--- src/rtl/spi_xfer_ctrl.sv ---
// -----------------------------------------------------------------------------
// spi_xfer_ctrl
//
// Transfer sequencer for the SPI master. A start request in IDLE latches the
// character and its framing options, then the block walks through the bits
// using the one-cycle edge strobes of the SPI clock generator: MISO is sampled
// on the receive edge, MOSI advances on the transmit edge. When the last bit
// has been sampled the received word is published together with a one-cycle
// done pulse and the block returns to IDLE.
//
// Parameters
//   MAX_LEN   maximum character length in bits (char_len == 0 selects it)
//   LW        width of char_len, derived as $clog2(MAX_LEN)
//
// Ports
//   wb_clk      in   system clock, all state on the rising edge
//   wb_reset_n  in   asynchronous active-low reset
//   go          in   start request, only looked at while idle
//   char_len    in   bits per character, 0 encodes MAX_LEN
//   lsb         in   1: bit 0 first, 0: bit len-1 first
//   tx_neg      in   1: MOSI advances on falling SCLK, 0: on rising
//   rx_neg      in   1: MISO sampled on falling SCLK, 0: on rising
//   tx_data     in   word to transmit
//   pos_edge    in   clock generator strobe, SCLK rises next cycle
//   neg_edge    in   clock generator strobe, SCLK falls next cycle
//   miso        in   serial input
//   tip         out  transfer in progress
//   lstclk      out  last bit in flight
//   mosi        out  serial output
//   rx_data     out  last completed received word, bits >= len are 0
//   done        out  one-cycle pulse when a transfer completes
// -----------------------------------------------------------------------------
module spi_xfer_ctrl #(
  parameter  int MAX_LEN = 32,
  localparam int LW      = $clog2(MAX_LEN)
) (
  input  logic               wb_clk,
  input  logic               wb_reset_n,
  input  logic               go,
  input  logic [LW-1:0]      char_len,
  input  logic               lsb,
  input  logic               tx_neg,
  input  logic               rx_neg,
  input  logic [MAX_LEN-1:0] tx_data,
  input  logic               pos_edge,
  input  logic               neg_edge,
  input  logic               miso,
  output logic               tip,
  output logic               lstclk,
  output logic               mosi,
  output logic [MAX_LEN-1:0] rx_data,
  output logic               done
);

  // One extra bit so that an index can reach len (== MAX_LEN) without wrapping.
  localparam int IW = LW + 1;

  typedef enum logic {
    ST_IDLE = 1'b0,
    ST_XFER = 1'b1
  } state_e;

  state_e             state_q,   state_d;
  logic [MAX_LEN-1:0] tx_reg_q,  tx_reg_d;
  logic [MAX_LEN-1:0] rx_sr_q,   rx_sr_d;
  logic [MAX_LEN-1:0] rx_data_q, rx_data_d;
  logic [IW-1:0]      len_q,     len_d;
  logic [IW-1:0]      tx_idx_q,  tx_idx_d;
  logic [IW-1:0]      rx_idx_q,  rx_idx_d;
  logic               lsb_q,     lsb_d;
  logic               tx_neg_q,  tx_neg_d;
  logic               rx_neg_q,  rx_neg_d;
  logic               done_q,    done_d;

  logic               rx_edge;
  logic               tx_edge;
  logic [LW-1:0]      tx_pos;
  logic [LW-1:0]      rx_pos;

  // Map a transfer-order index to a bit position in the character.
  function automatic logic [LW-1:0] bit_pos(input logic [IW-1:0] idx,
                                            input logic          lsb_first,
                                            input logic [IW-1:0] len);
    logic [IW-1:0] pos;
    pos = lsb_first ? idx : (len - idx - IW'(1));
    return LW'(pos);
  endfunction

  // The latched polarity options pick which generator strobe drives each side.
  assign rx_edge = rx_neg_q ? neg_edge : pos_edge;
  assign tx_edge = tx_neg_q ? neg_edge : pos_edge;

  assign tx_pos  = bit_pos(tx_idx_q, lsb_q, len_q);
  assign rx_pos  = bit_pos(rx_idx_q, lsb_q, len_q);

  // ---------------------------------------------------------------------------
  // Next-state logic
  // ---------------------------------------------------------------------------
  always_comb begin
    // NOTE: every signal gets a default before any branch so no path can
    // leave one unassigned, which would otherwise infer a latch.
    state_d   = state_q;
    tx_reg_d  = tx_reg_q;
    rx_sr_d   = rx_sr_q;
    rx_data_d = rx_data_q;
    len_d     = len_q;
    tx_idx_d  = tx_idx_q;
    rx_idx_d  = rx_idx_q;
    lsb_d     = lsb_q;
    tx_neg_d  = tx_neg_q;
    rx_neg_d  = rx_neg_q;
    done_d    = 1'b0;

    unique case (state_q)
      ST_IDLE: begin
        // Strobes are ignored here; only a start request matters.
        if (go) begin
          state_d  = ST_XFER;
          tx_reg_d = tx_data;
          len_d    = (char_len == '0) ? IW'(MAX_LEN) : IW'(char_len);
          lsb_d    = lsb;
          tx_neg_d = tx_neg;
          rx_neg_d = rx_neg;
          tx_idx_d = '0;
          rx_idx_d = '0;
          rx_sr_d  = '0;
        end
      end

      ST_XFER: begin
        // Receive side first, so the transmit decision below sees the
        // updated sample count when both strobes arrive together.
        if (rx_edge) begin
          rx_sr_d[rx_pos] = miso;
          rx_idx_d        = rx_idx_q + IW'(1);
        end

        // MOSI may only run ahead of the samples taken so far; this keeps
        // bit 0 on the line when the transmit edge precedes the first sample.
        if (tx_edge && (tx_idx_q < rx_idx_d) && (tx_idx_q < len_q - IW'(1))) begin
          tx_idx_d = tx_idx_q + IW'(1);
        end

        if (rx_edge && (rx_idx_d == len_q)) begin
          state_d   = ST_IDLE;
          rx_data_d = rx_sr_d;
          done_d    = 1'b1;
        end
      end

      default: state_d = ST_IDLE;
    endcase
  end

  // ---------------------------------------------------------------------------
  // State registers
  // ---------------------------------------------------------------------------
  always_ff @(posedge wb_clk or negedge wb_reset_n) begin
    if (!wb_reset_n) begin
      // NOTE: the character buffers are ordinary flops rather than a memory,
      // so they are cleared with the rest; rx_data must read 0 after reset.
      state_q   <= ST_IDLE;
      tx_reg_q  <= '0;
      rx_sr_q   <= '0;
      rx_data_q <= '0;
      len_q     <= '0;
      tx_idx_q  <= '0;
      rx_idx_q  <= '0;
      lsb_q     <= 1'b0;
      tx_neg_q  <= 1'b0;
      rx_neg_q  <= 1'b0;
      done_q    <= 1'b0;
    end else begin
      // NOTE: non-blocking assignments so every register samples the values
      // from before this edge, independent of statement order.
      state_q   <= state_d;
      tx_reg_q  <= tx_reg_d;
      rx_sr_q   <= rx_sr_d;
      rx_data_q <= rx_data_d;
      len_q     <= len_d;
      tx_idx_q  <= tx_idx_d;
      rx_idx_q  <= rx_idx_d;
      lsb_q     <= lsb_d;
      tx_neg_q  <= tx_neg_d;
      rx_neg_q  <= rx_neg_d;
      done_q    <= done_d;
    end
  end

  // ---------------------------------------------------------------------------
  // Outputs (decoded from state so reset clears them without a clock edge)
  // ---------------------------------------------------------------------------
  assign tip     = (state_q == ST_XFER);
  assign lstclk  = (state_q == ST_XFER) && (rx_idx_q == len_q - IW'(1));
  assign mosi    = (state_q == ST_XFER) && tx_reg_q[tx_pos];
  assign rx_data = rx_data_q;
  assign done    = done_q;

endmodule
--- config.mk ---
export PLATFORM = asap7
export DESIGN_NAME = spi_xfer_ctrl
export DESIGN_NICKNAME = d
export VERILOG_FILES = /design/src/rtl/spi_xfer_ctrl.sv
export SDC_FILE = /design/constraint.sdc
export NUM_CORES = 1
export LEC_CHECK = 0
export BUFFER_PORTS_ARGS = -buffer_cell BUFx2_ASAP7_75t_R
export CAP_MARGIN = 40
export CORE_MARGIN = 1
export CORE_UTILIZATION = 40
export CORNER = WC
export DETAILED_ROUTE_END_ITERATION = 10
export PLACE_DENSITY_LB_ADDON = 0.15
export SLEW_MARGIN = 20
export SYNTH_ARGS = -nofsm -noshare
export SYNTH_HDL_FRONTEND = slang
export SYNTH_SLANG_ARGS = --single-unit
--- constraint.sdc ---
# times in ps, capacitances in fF
create_clock -name wb_clk -period 690 [get_ports wb_clk]
set_clock_uncertainty 10 [all_clocks]
set_input_delay 34.5 -clock wb_clk [delete_from_list [all_inputs] [get_ports wb_clk]]
set_output_delay 34.5 -clock wb_clk [all_outputs]
set_load 10 [all_outputs]
Word level (Yosys, flattened, before mapping)
Cells that the tools add are included.
{"block": "classes", "div_mod_pow": 0, "n_reduce_logical": 10, "n_shift": 0, "muxes": 24, "n_bitwise": 1, "mul": 0, "n_addsub": 7, "order_cmp": 5, "eq_ne": 4}
{"op": "$mux W32", "n": 2}
{"op": "$pmux W32 S2", "n": 1}
{"op": "$bwmux W32", "n": 1}
{"op": "$mux W6", "n": 5}
{"op": "$pmux W6 S2", "n": 2}
{"op": "$add A6 B1 Y6 const B", "n": 2}
{"op": "$eq A6 B6 Y1", "n": 2}
{"op": "$lt A5 B6 Y1 const B", "n": 2}
{"op": "$lt A6 B6 Y1", "n": 2}
{"op": "$mux W5", "n": 2}
{"op": "$sub A5 B1 Y5 const B", "n": 2}
{"op": "$sub A5 B5 Y5", "n": 2}
{"op": "$mux W1", "n": 8}
{"op": "$logic_and A1 B1 Y1", "n": 6}
{"op": "$reduce_and A2 Y1", "n": 3}
{"op": "$sub A6 B1 Y6 const B", "n": 1}
{"op": "$bmux W1 S5", "n": 1}
{"op": "$demux W1 S5", "n": 1}
{"op": "$ge A5 B1 Y1 const B", "n": 1}
{"op": "$logic_not A5 Y1", "n": 1}
{"op": "$ne A2 B1 Y1 const B", "n": 1}
{"op": "$ne A2 B2 Y1 const B", "n": 1}
{"op": "$pmux W1 S2", "n": 1}
{"op": "$not A1 Y1", "n": 1}
{"block": "totals", "mem_bits_ro": 0, "ramBits": 0, "elab_cells": 62, "register_bits": 119, "inputBits": 46, "latch_bits": 0, "memories": 0}

Logic depth before layout (Yosys ltp)
Gate-level depths: netlist of the first run.
{"block": "logic_depth", "depth_word": 10, "ltp_mapped": 13}

Worst setup path before layout of the first run
OpenSTA, ideal clock, no wires.
{"block": "synth_timing", "path_kind": "flip-flop to output port", "start": "register len_q[0]", "end": "output mosi", "arrival_ps": 638.3, "required_time_ps": 645.5, "path_stages_with_launch": 14, "setup_slack_ps": 7.2, "cell_sequence": "DFFASRHQNx1 > BUFx2 > INVx1 > NAND2x1 > FAx1 > INVx1 > FAx1 > AND2x2 > AO21x1 > INVx1 > OA211x2 > OR3x1 > OA21x2 > AOI211x1"}
{"block": "synth_between", "elab_chain_cells": 6}
{"element": "from (decl)", "line": "67", "source": "logic [IW-1:0] len_q, len_d;"}
{"element": "from (signal assigned)", "line": "180", "source": "len_q <= len_d;"}
{"element": "$sub A5 B5 Y5", "line": "85", "source": "pos = lsb_first ? idx : (len - idx - IW'(1));"}
{"element": "$sub A5 B1 Y5", "line": "85"}
{"element": "$mux W5", "line": "85"}
{"element": "$bmux W1 S5", "line": "195", "source": "assign mosi = (state_q == ST_XFER) && tx_reg_q[tx_pos];"}
{"element": "$mux W1 (implied by the code)", "line": "195"}
{"element": "$logic_and A1 B1 Y1", "line": "195"}
{"element": "to (decl)", "line": "50", "source": "output logic mosi,"}
No other way between the ends. The select of a mux whose other input is x is not followed.

Worst setup path in the final report of the first run
Same ends and word-level chain as after synthesis.

==> flow_summary_export.csv, run 1 <==
group,metric,value,unit
run_status,status,"finished, violations left",
run_status,violations,"setup timing",
place,port_buffers,81,
route,vias,8378,
power,p_leak,1340,nW
power,max-vdd-ir-drop,4.588,mV
global_route,grt_pass1_wl,3891,um
clocking,cts_root_buf,"BUFx4",
layout,n_fill_cell,1510,
global_route,grt_max_degree,75,
logic_synthesis,yosys_register_bits,119,
logic_synthesis,synth_ff_type,"DFFASRHQNx1",
route,wirelength,2404,um
clocking,cts_max_path_buffers,2,
clocking,worstSkewPairLatency,124,ps
critical_path,crit_fanout,8,
floorplanning,die_area,344.5,um^2
route,dr.pass1.iters,4,
layout,fin_area,137.7,um^2
global_route,gr-usage-all-layers,8.739,%
logic_synthesis,postSynthCellCount,801,
critical_path,r2r_cells,12,
sta,slew_headroom,33.05,%
power,clockPowerShare,12.6,%
critical_path,required,646,ps
sta,worst_pin_slew,214.2,ps
sta,hold_ws,5.065,ps
place,dpl.hpwl,1645,um
logic_synthesis,synth.distinct_cells,38,
critical_path,end_kind,"primary output",
sta,hold_viol_final,0,
hold_path,hold_path_end,"len_q[3]",
clocking,cts.sinks,119,
logic_synthesis,synth.area.top_cells,"DFFASRHQNx1 41%, OA21x2 7.5%, AO21x1 5.6%",
power,p_switching,0.6023,mW
sta,timing.final.crit_share,106.1,%
place,dpl_worst_slack,38.99,ps
sta,finalWorstSetupSlack,-41.80,ps
power,switching_share,42.19,%
critical_path,cp-start-kind,"flop",
route,wl_per_cell,1.914,um
floorplanning,start_util,40.31,%
power,power_density,10370,nW/um^2
route,ant_nets,0,
floorplanning,ios,82,
layout,diodes,0,
hold_path,hold_depth,5,
logic_synthesis,synth_area,109.7,um^2
hold_path,hp-start,"char_len[3]",
clocking,cts_tree,"done",
sta,rsz0062_at_grt,"true",
clocking,clk_pin_slew_worst_paths,23,ps
layout,nets,1172,
logic_synthesis,seq_area_frac_synth,41.12,%
logic_synthesis,syn_avg_cell_area,0.1370,um^2
logic_synthesis,synth_top_area_share,41.12,%
floorplanning,num_rows,61,
sta,clock.fmax,1.367,GHz
floorplanning,core_region_area,272.2,um^2
route,drc_errors,0,
global_route,grt.overflow.total,0,
critical_path,reg2reg_to,"rx_data[28]",
route,via_per_inst,6.670,
global_route,grt_pass1_vias,7715,
logic_synthesis,ys_warn_count,1,
power,p_int,0.8240,mW
clocking,cts_buffers,17,
logic_synthesis,yosysTopAreaCell,"DFFASRHQNx1",
sta,slew_violations,0,
place,place_area,122.4,um^2
power,p_comb_share,63.5,%
critical_path,worstReg2RegStart,"len_q[0]",
clocking,cts_max_level,4,
floorplanning,die_h,18.56,um
sta,period_needed,731.8,ps
place,place_congestion,0.5643,
critical_path,r2r_setup_slack,28,ps
layout,area_growth,25.48,%
floorplanning,die_w,18.56,um
flow_run,drv_cap,0,
critical_path,critical_path_class,"reg2out",
route,first_iter_violations,218,
power,p_seq_share,23.9,%
critical_path,cp.arrival,687,ps
hold_path,min-delay-path-class,"in2reg",
sta,setup_viol,1,
logic_synthesis,async_flop_share,100.0,%
layout,drive_gt1_share,42.77,%
==> kinds of logic (layout without fill, tap and decap cells) <==
logic type      count (synthesis)  in the layout  synth area share, %
compound gates                262            262                25.70
other cells                     1            119              0.03987
buf+inv                       124            338                6.792
fa+ha+maj                       6              6                1.050
simple gates                  260            260                21.03
xor+xnor                       29             30                4.266
flops                         119            119                41.12
==> cell type report <==
cell class / count / area [um^2] / share of cell area [%]
inverters: 66 / 2.931 / 2.129
multi-input cells: 558 / 57.34 / 41.66
clock inverters: 11 / 1.298 / 0.9427
flip-flops and latches: 119 / 45.11 / 32.77
repair buffers: 240 / 18.11 / 13.16
well taps: 122 / 3.558 / 2.584
tie cells: 119 / 5.205 / 3.781
clock buffers: 21 / 4.097 / 2.976
==> sequential cells by signal, summed over array words and instances (netlist names) <==
| name | count |
|---|---|
| tx_neg_q | 1 |
| len_q | 6 |
| rx_neg_q | 1 |
| tip | 1 |
| done | 1 |
| rx_sr_q | 32 |
| tx_idx_q | 6 |
| rx_data | 32 |
| tx_reg_q | 32 |
| rx_idx_q | 6 |
| lsb_q | 1 |
==> worst max path at each step <==
stage,endpoint,startpoint,slack [ps]
floorplan,mosi,len_q[0],7
global placement,mosi,len_q[0],37
detailed placement,mosi,len_q[0],39
CTS,mosi,len_q[0],-48
global route,mosi,len_q[0],-71
finish,mosi,len_q[0],-42
==> per-stage QoR <==
step	std cells	power, mW	util (%)	TNS [ps]
2_1_floorplan	919	1.079	-	0
3_3_place_gp	1095	1.187	44.99	0
3_5_place_dp	1095	1.189	44.99	0
4_1_cts	1255	1.427	50.55	-48.23
5_1_grt	1256	1.483	50.58	-71.39
6_report	1256	1.428	50.58	-41.80
==> cell usage in the layout (no fill, tap or decap), types with 2 or more instances in the layout <==
cell type    netlist  routed
AND2x2            45      45
AND3x1            61      61
AND4x1             3       3
AO21x1            70      69
AO221x1           12      12
AO22x1             2       2
AO32x1             4       4
AOI21x1           35      35
BUFx10             0      17
BUFx2             53     230
BUFx5              0       3
BUFx6f             1       5
BUFx8              0       4
DFFASRHQNx1      119     119
FAx1               5       5
INVx1             66      63
INVx2              0       3
INVx3              0       2
INVx4              0       3
INVx5              0       3
INVx6              0       2
NAND2x1           46      45
NOR2x1            45      45
NOR3x1             2       2
OA211x2           12      12
OA21x2            81      81
OA22x2             2       2
OAI21x1           39      39
OR2x2             37      37
OR3x1             17      17
OR4x1              2       2
TIEHIx1            1     119
XNOR2x1            2       3
XNOR2x2           18      18
XOR2x2             9       9
==> power by group through the flow <==
stage	logic, mW	clock network (mW)	registers, mW
global placement	0.842	0	0.345
CTS	0.903	0.182	0.342
finish	0.906	0.180	0.342
floorplan	0.747	0	0.333
global route	0.948	0.188	0.347
detailed placement	0.845	0	0.344
==> layer usage <==
layer,global-route usage [%],routed length (um),up-vias
M1,-,-,3211
M2,20.88,999,4765
M3,17.45,1186,341
M4,2.478,161,61
M5,2.093,56,0
M6,0,0,0
M7,0,0,-
==> critical path: stages (launching register included) <==
cell,delay (ps)
DFFASRHQNx1,98
BUFx2,58
NAND2x2,34
XNOR2x2,73
AND2x2,37
AO221x1,46
OA211x2,57
OR3x1,45
AND3x1,27
AOI211x1,32
BUFx6f,52
==> synthesized netlist by cell type, types with 3 or more instances <==
cell type / number
XOR2x2: 9
DFFASRHQNx1: 119
OA211x2: 12
AND2x2: 45
NAND2x1: 46
INVx1: 66
NOR2x1: 45
AO32x1: 4
XNOR2x2: 18
OR2x2: 37
AOI21x1: 35
AND3x1: 61
AO221x1: 12
OA21x2: 81
AND4x1: 3
AO21x1: 70
BUFx2: 53
OAI21x1: 39
OR3x1: 17
FAx1: 5
==> timing repair <==
| action | CTS | global route |
|---|---|---|
| setup buffers | 5 | 1 |
| endpoints found under the hold margin | 115 | 0 |
| pin swaps | 6 | 0 |
| cloned | 1 | 0 |
| hold buffers | 122 | 0 |
| endpoints found under the setup margin | 1 | 1 |
Note: power is estimated with default switching activity, not from simulation.
==> inputs of run 2 (changes only) <==
Settings changed: PLACE_DENSITY_LB_ADDON 0.15 to unset.
Clock period 690 ps to 835 ps, I/O delays scaled along.
==> run 2 against run 1 <==
Effect of this change: the flow now finishes without violations; largest cell class unchanged; highest routed layer unchanged; setup slack gained 95 ps; die area unchanged; sequential power is 16% lower; largest power group unchanged.
==> flow_summary_export.csv, run 2 (same netlist as run 1, synthesis figures left out) <==
group,metric,value,unit
global_route,grt.overflow.total,0,
flow_run,drv_cap,0,
critical_path,cp.arrival,730,ps
layout,layout_commonest_cell,"BUFx2",
route,first_iter_violations,183,
critical_path,end_kind,"primary output",
layout,nets,1150,
power,power_density,8478,nW/um^2
clocking,cts_max_level,4,
sta,slew_headroom,29.47,%
clocking,cts_tree,"done",
floorplanning,die_h,18.56,um
layout,drive_gt1_share,41.31,%
layout,final_cell_mix,"210 x BUFx2, 119 x DFFASRHQNx1, 119 x TIEHIx1",
place,dpl_worst_slack,135.4,ps
power,p_leak,1292,nW
floorplanning,die_w,18.56,um
sta,period_needed,781.6,ps
layout,diodes,0,
layout,final_util,49.79,%
place,place_congestion,0.5538,
route,m4_length,166,um
sta,worst_pin_slew,225.7,ps
sta,rsz0062_at_grt,"false",
sta,hold_viol_final,0,
floorplanning,core_region_area,272.2,um^2
clocking,cts_max_path_buffers,2,
clocking,clk_pin_slew_worst_paths,24,ps
sta,finalWorstSetupSlack,53.43,ps
route,wl_m3,1178,um
route,via_per_inst,6.669,
route,drc_errors,0,
floorplanning,num_rows,61,
route,ant_nets,0,
global_route,gr-usage-all-layers,8.362,%
critical_path,cp-start-kind,"flop",
clocking,cts_buffers,17,
sta,clock.fmax,1.279,GHz
global_route,grt_pass1_vias,7507,
floorplanning,start_util,40.31,%
route,dr.pass1.iters,4,
power,finalPower,1.149,mW
sta,slew_violations,0,
place,place_area,121.1,um^2
place,dpl.hpwl,1551,um
layout,fin_area,135.5,um^2
route,vias,8223,
clocking,cts_root_buf,"BUFx4",
route,wl_m2,930,um
critical_path,crit_fanout,6,
global_route,grt_max_degree,68,
sta,fin_tns_setup,0,ps
global_route,grt_pass1_wl,3749,um
sta,timing.final.crit_share,93.60,%
run_status,status,"complete, no violations",
floorplanning,ios,82,
route,wirelength,2328,um
route,wl_per_cell,1.888,um
critical_path,required,783,ps
floorplanning,die_area,344.5,um^2
clocking,worstSkewPairLatency,125,ps
clocking,cts.sinks,119,
layout,area_growth,23.51,%
place,port_buffers,81,
power,max-vdd-ir-drop,3.144,mV
hold_path,min-delay-path-class,"in2reg",
critical_path,critical_path_class,"reg2out",
sta,setup_viol,0,
-- run 2: stage by stage --
step / cells / hold WS (ps)
floorplan: 919 / 3.502
global placement: 1079 / 67.71
detailed placement: 1079 / 68.09
CTS: 1230 / 6.475
global route: 1233 / 4.436
finish: 1233 / 6.785
-- run 2: report_power, final --
part	internal, mW	leakage, nW	total, mW	switching, mW
clock	0.0794	95.7	0.143	0.0633
sequential	0.230	303	0.286	0.0562
combinational	0.349	894	0.720	0.370
total	0.658	1290	1.15	0.489
-- run 2: routing by layer --
metal | track usage (%) | share of wire (%) | vias to the layer above
M7 | 0 | 0 | -
M3 | 17.19 | 51 | 386
M2 | 19.59 | 40 | 4614
M1 | - | - | 3166
M5 | 1.928 | 2.3 | 0
M6 | 0 | 0 | 0
M4 | 2.216 | 7.1 | 57
-- run 2: critical path, cell delays in order (launching register included) --
cell and delay [ps]:
DFFASRHQNx1 99, INVx2 36, NAND2x1 24, FAx1 34
INVx1 29, FAx1 53, AND2x2 42, AO21x1 37
INVx1 29, OA211x2 61, OR3x1 46, OA21x2 29
AOI211x1 26, BUFx3 59
-- run 2: repair_timing --
action | CTS | global route
setup buffers | 1 | 3
pin swaps | 0 | 0
hold buffers | 119 | 0
hold endpoints to repair | 93 | 0
endpoints found under the setup margin | 1 | 1
-- run 2: final timing paths --
check | depth (start not counted) | slack, ps | to | start
max in group asynchronous | 5 | 709 | tx_reg_q[27] | wb_reset_n
min in group asynchronous | 5 | 13 | done | wb_reset_n
max reg2reg | 10 | 132 | rx_data[6] | rx_idx_q[1]
max | 13 | 53 | mosi | len_q[0]
min reg2reg | 2 | 93 | rx_data[26] | rx_data[26]
min | 5 | 7 | lsb_q | lsb
-- run 2: cell type report --
class	instances	area, um^2
Fill cell	1404	136.7
Inverter	66	2.901
Multi-Input combinational cell	557	57.10
Timing Repair Buffer	219	16.33
Clock inverter	12	1.545
Sequential cell	119	45.11
Tie cell	119	5.205
Tap cell	122	3.558
Clock buffer	19	3.747
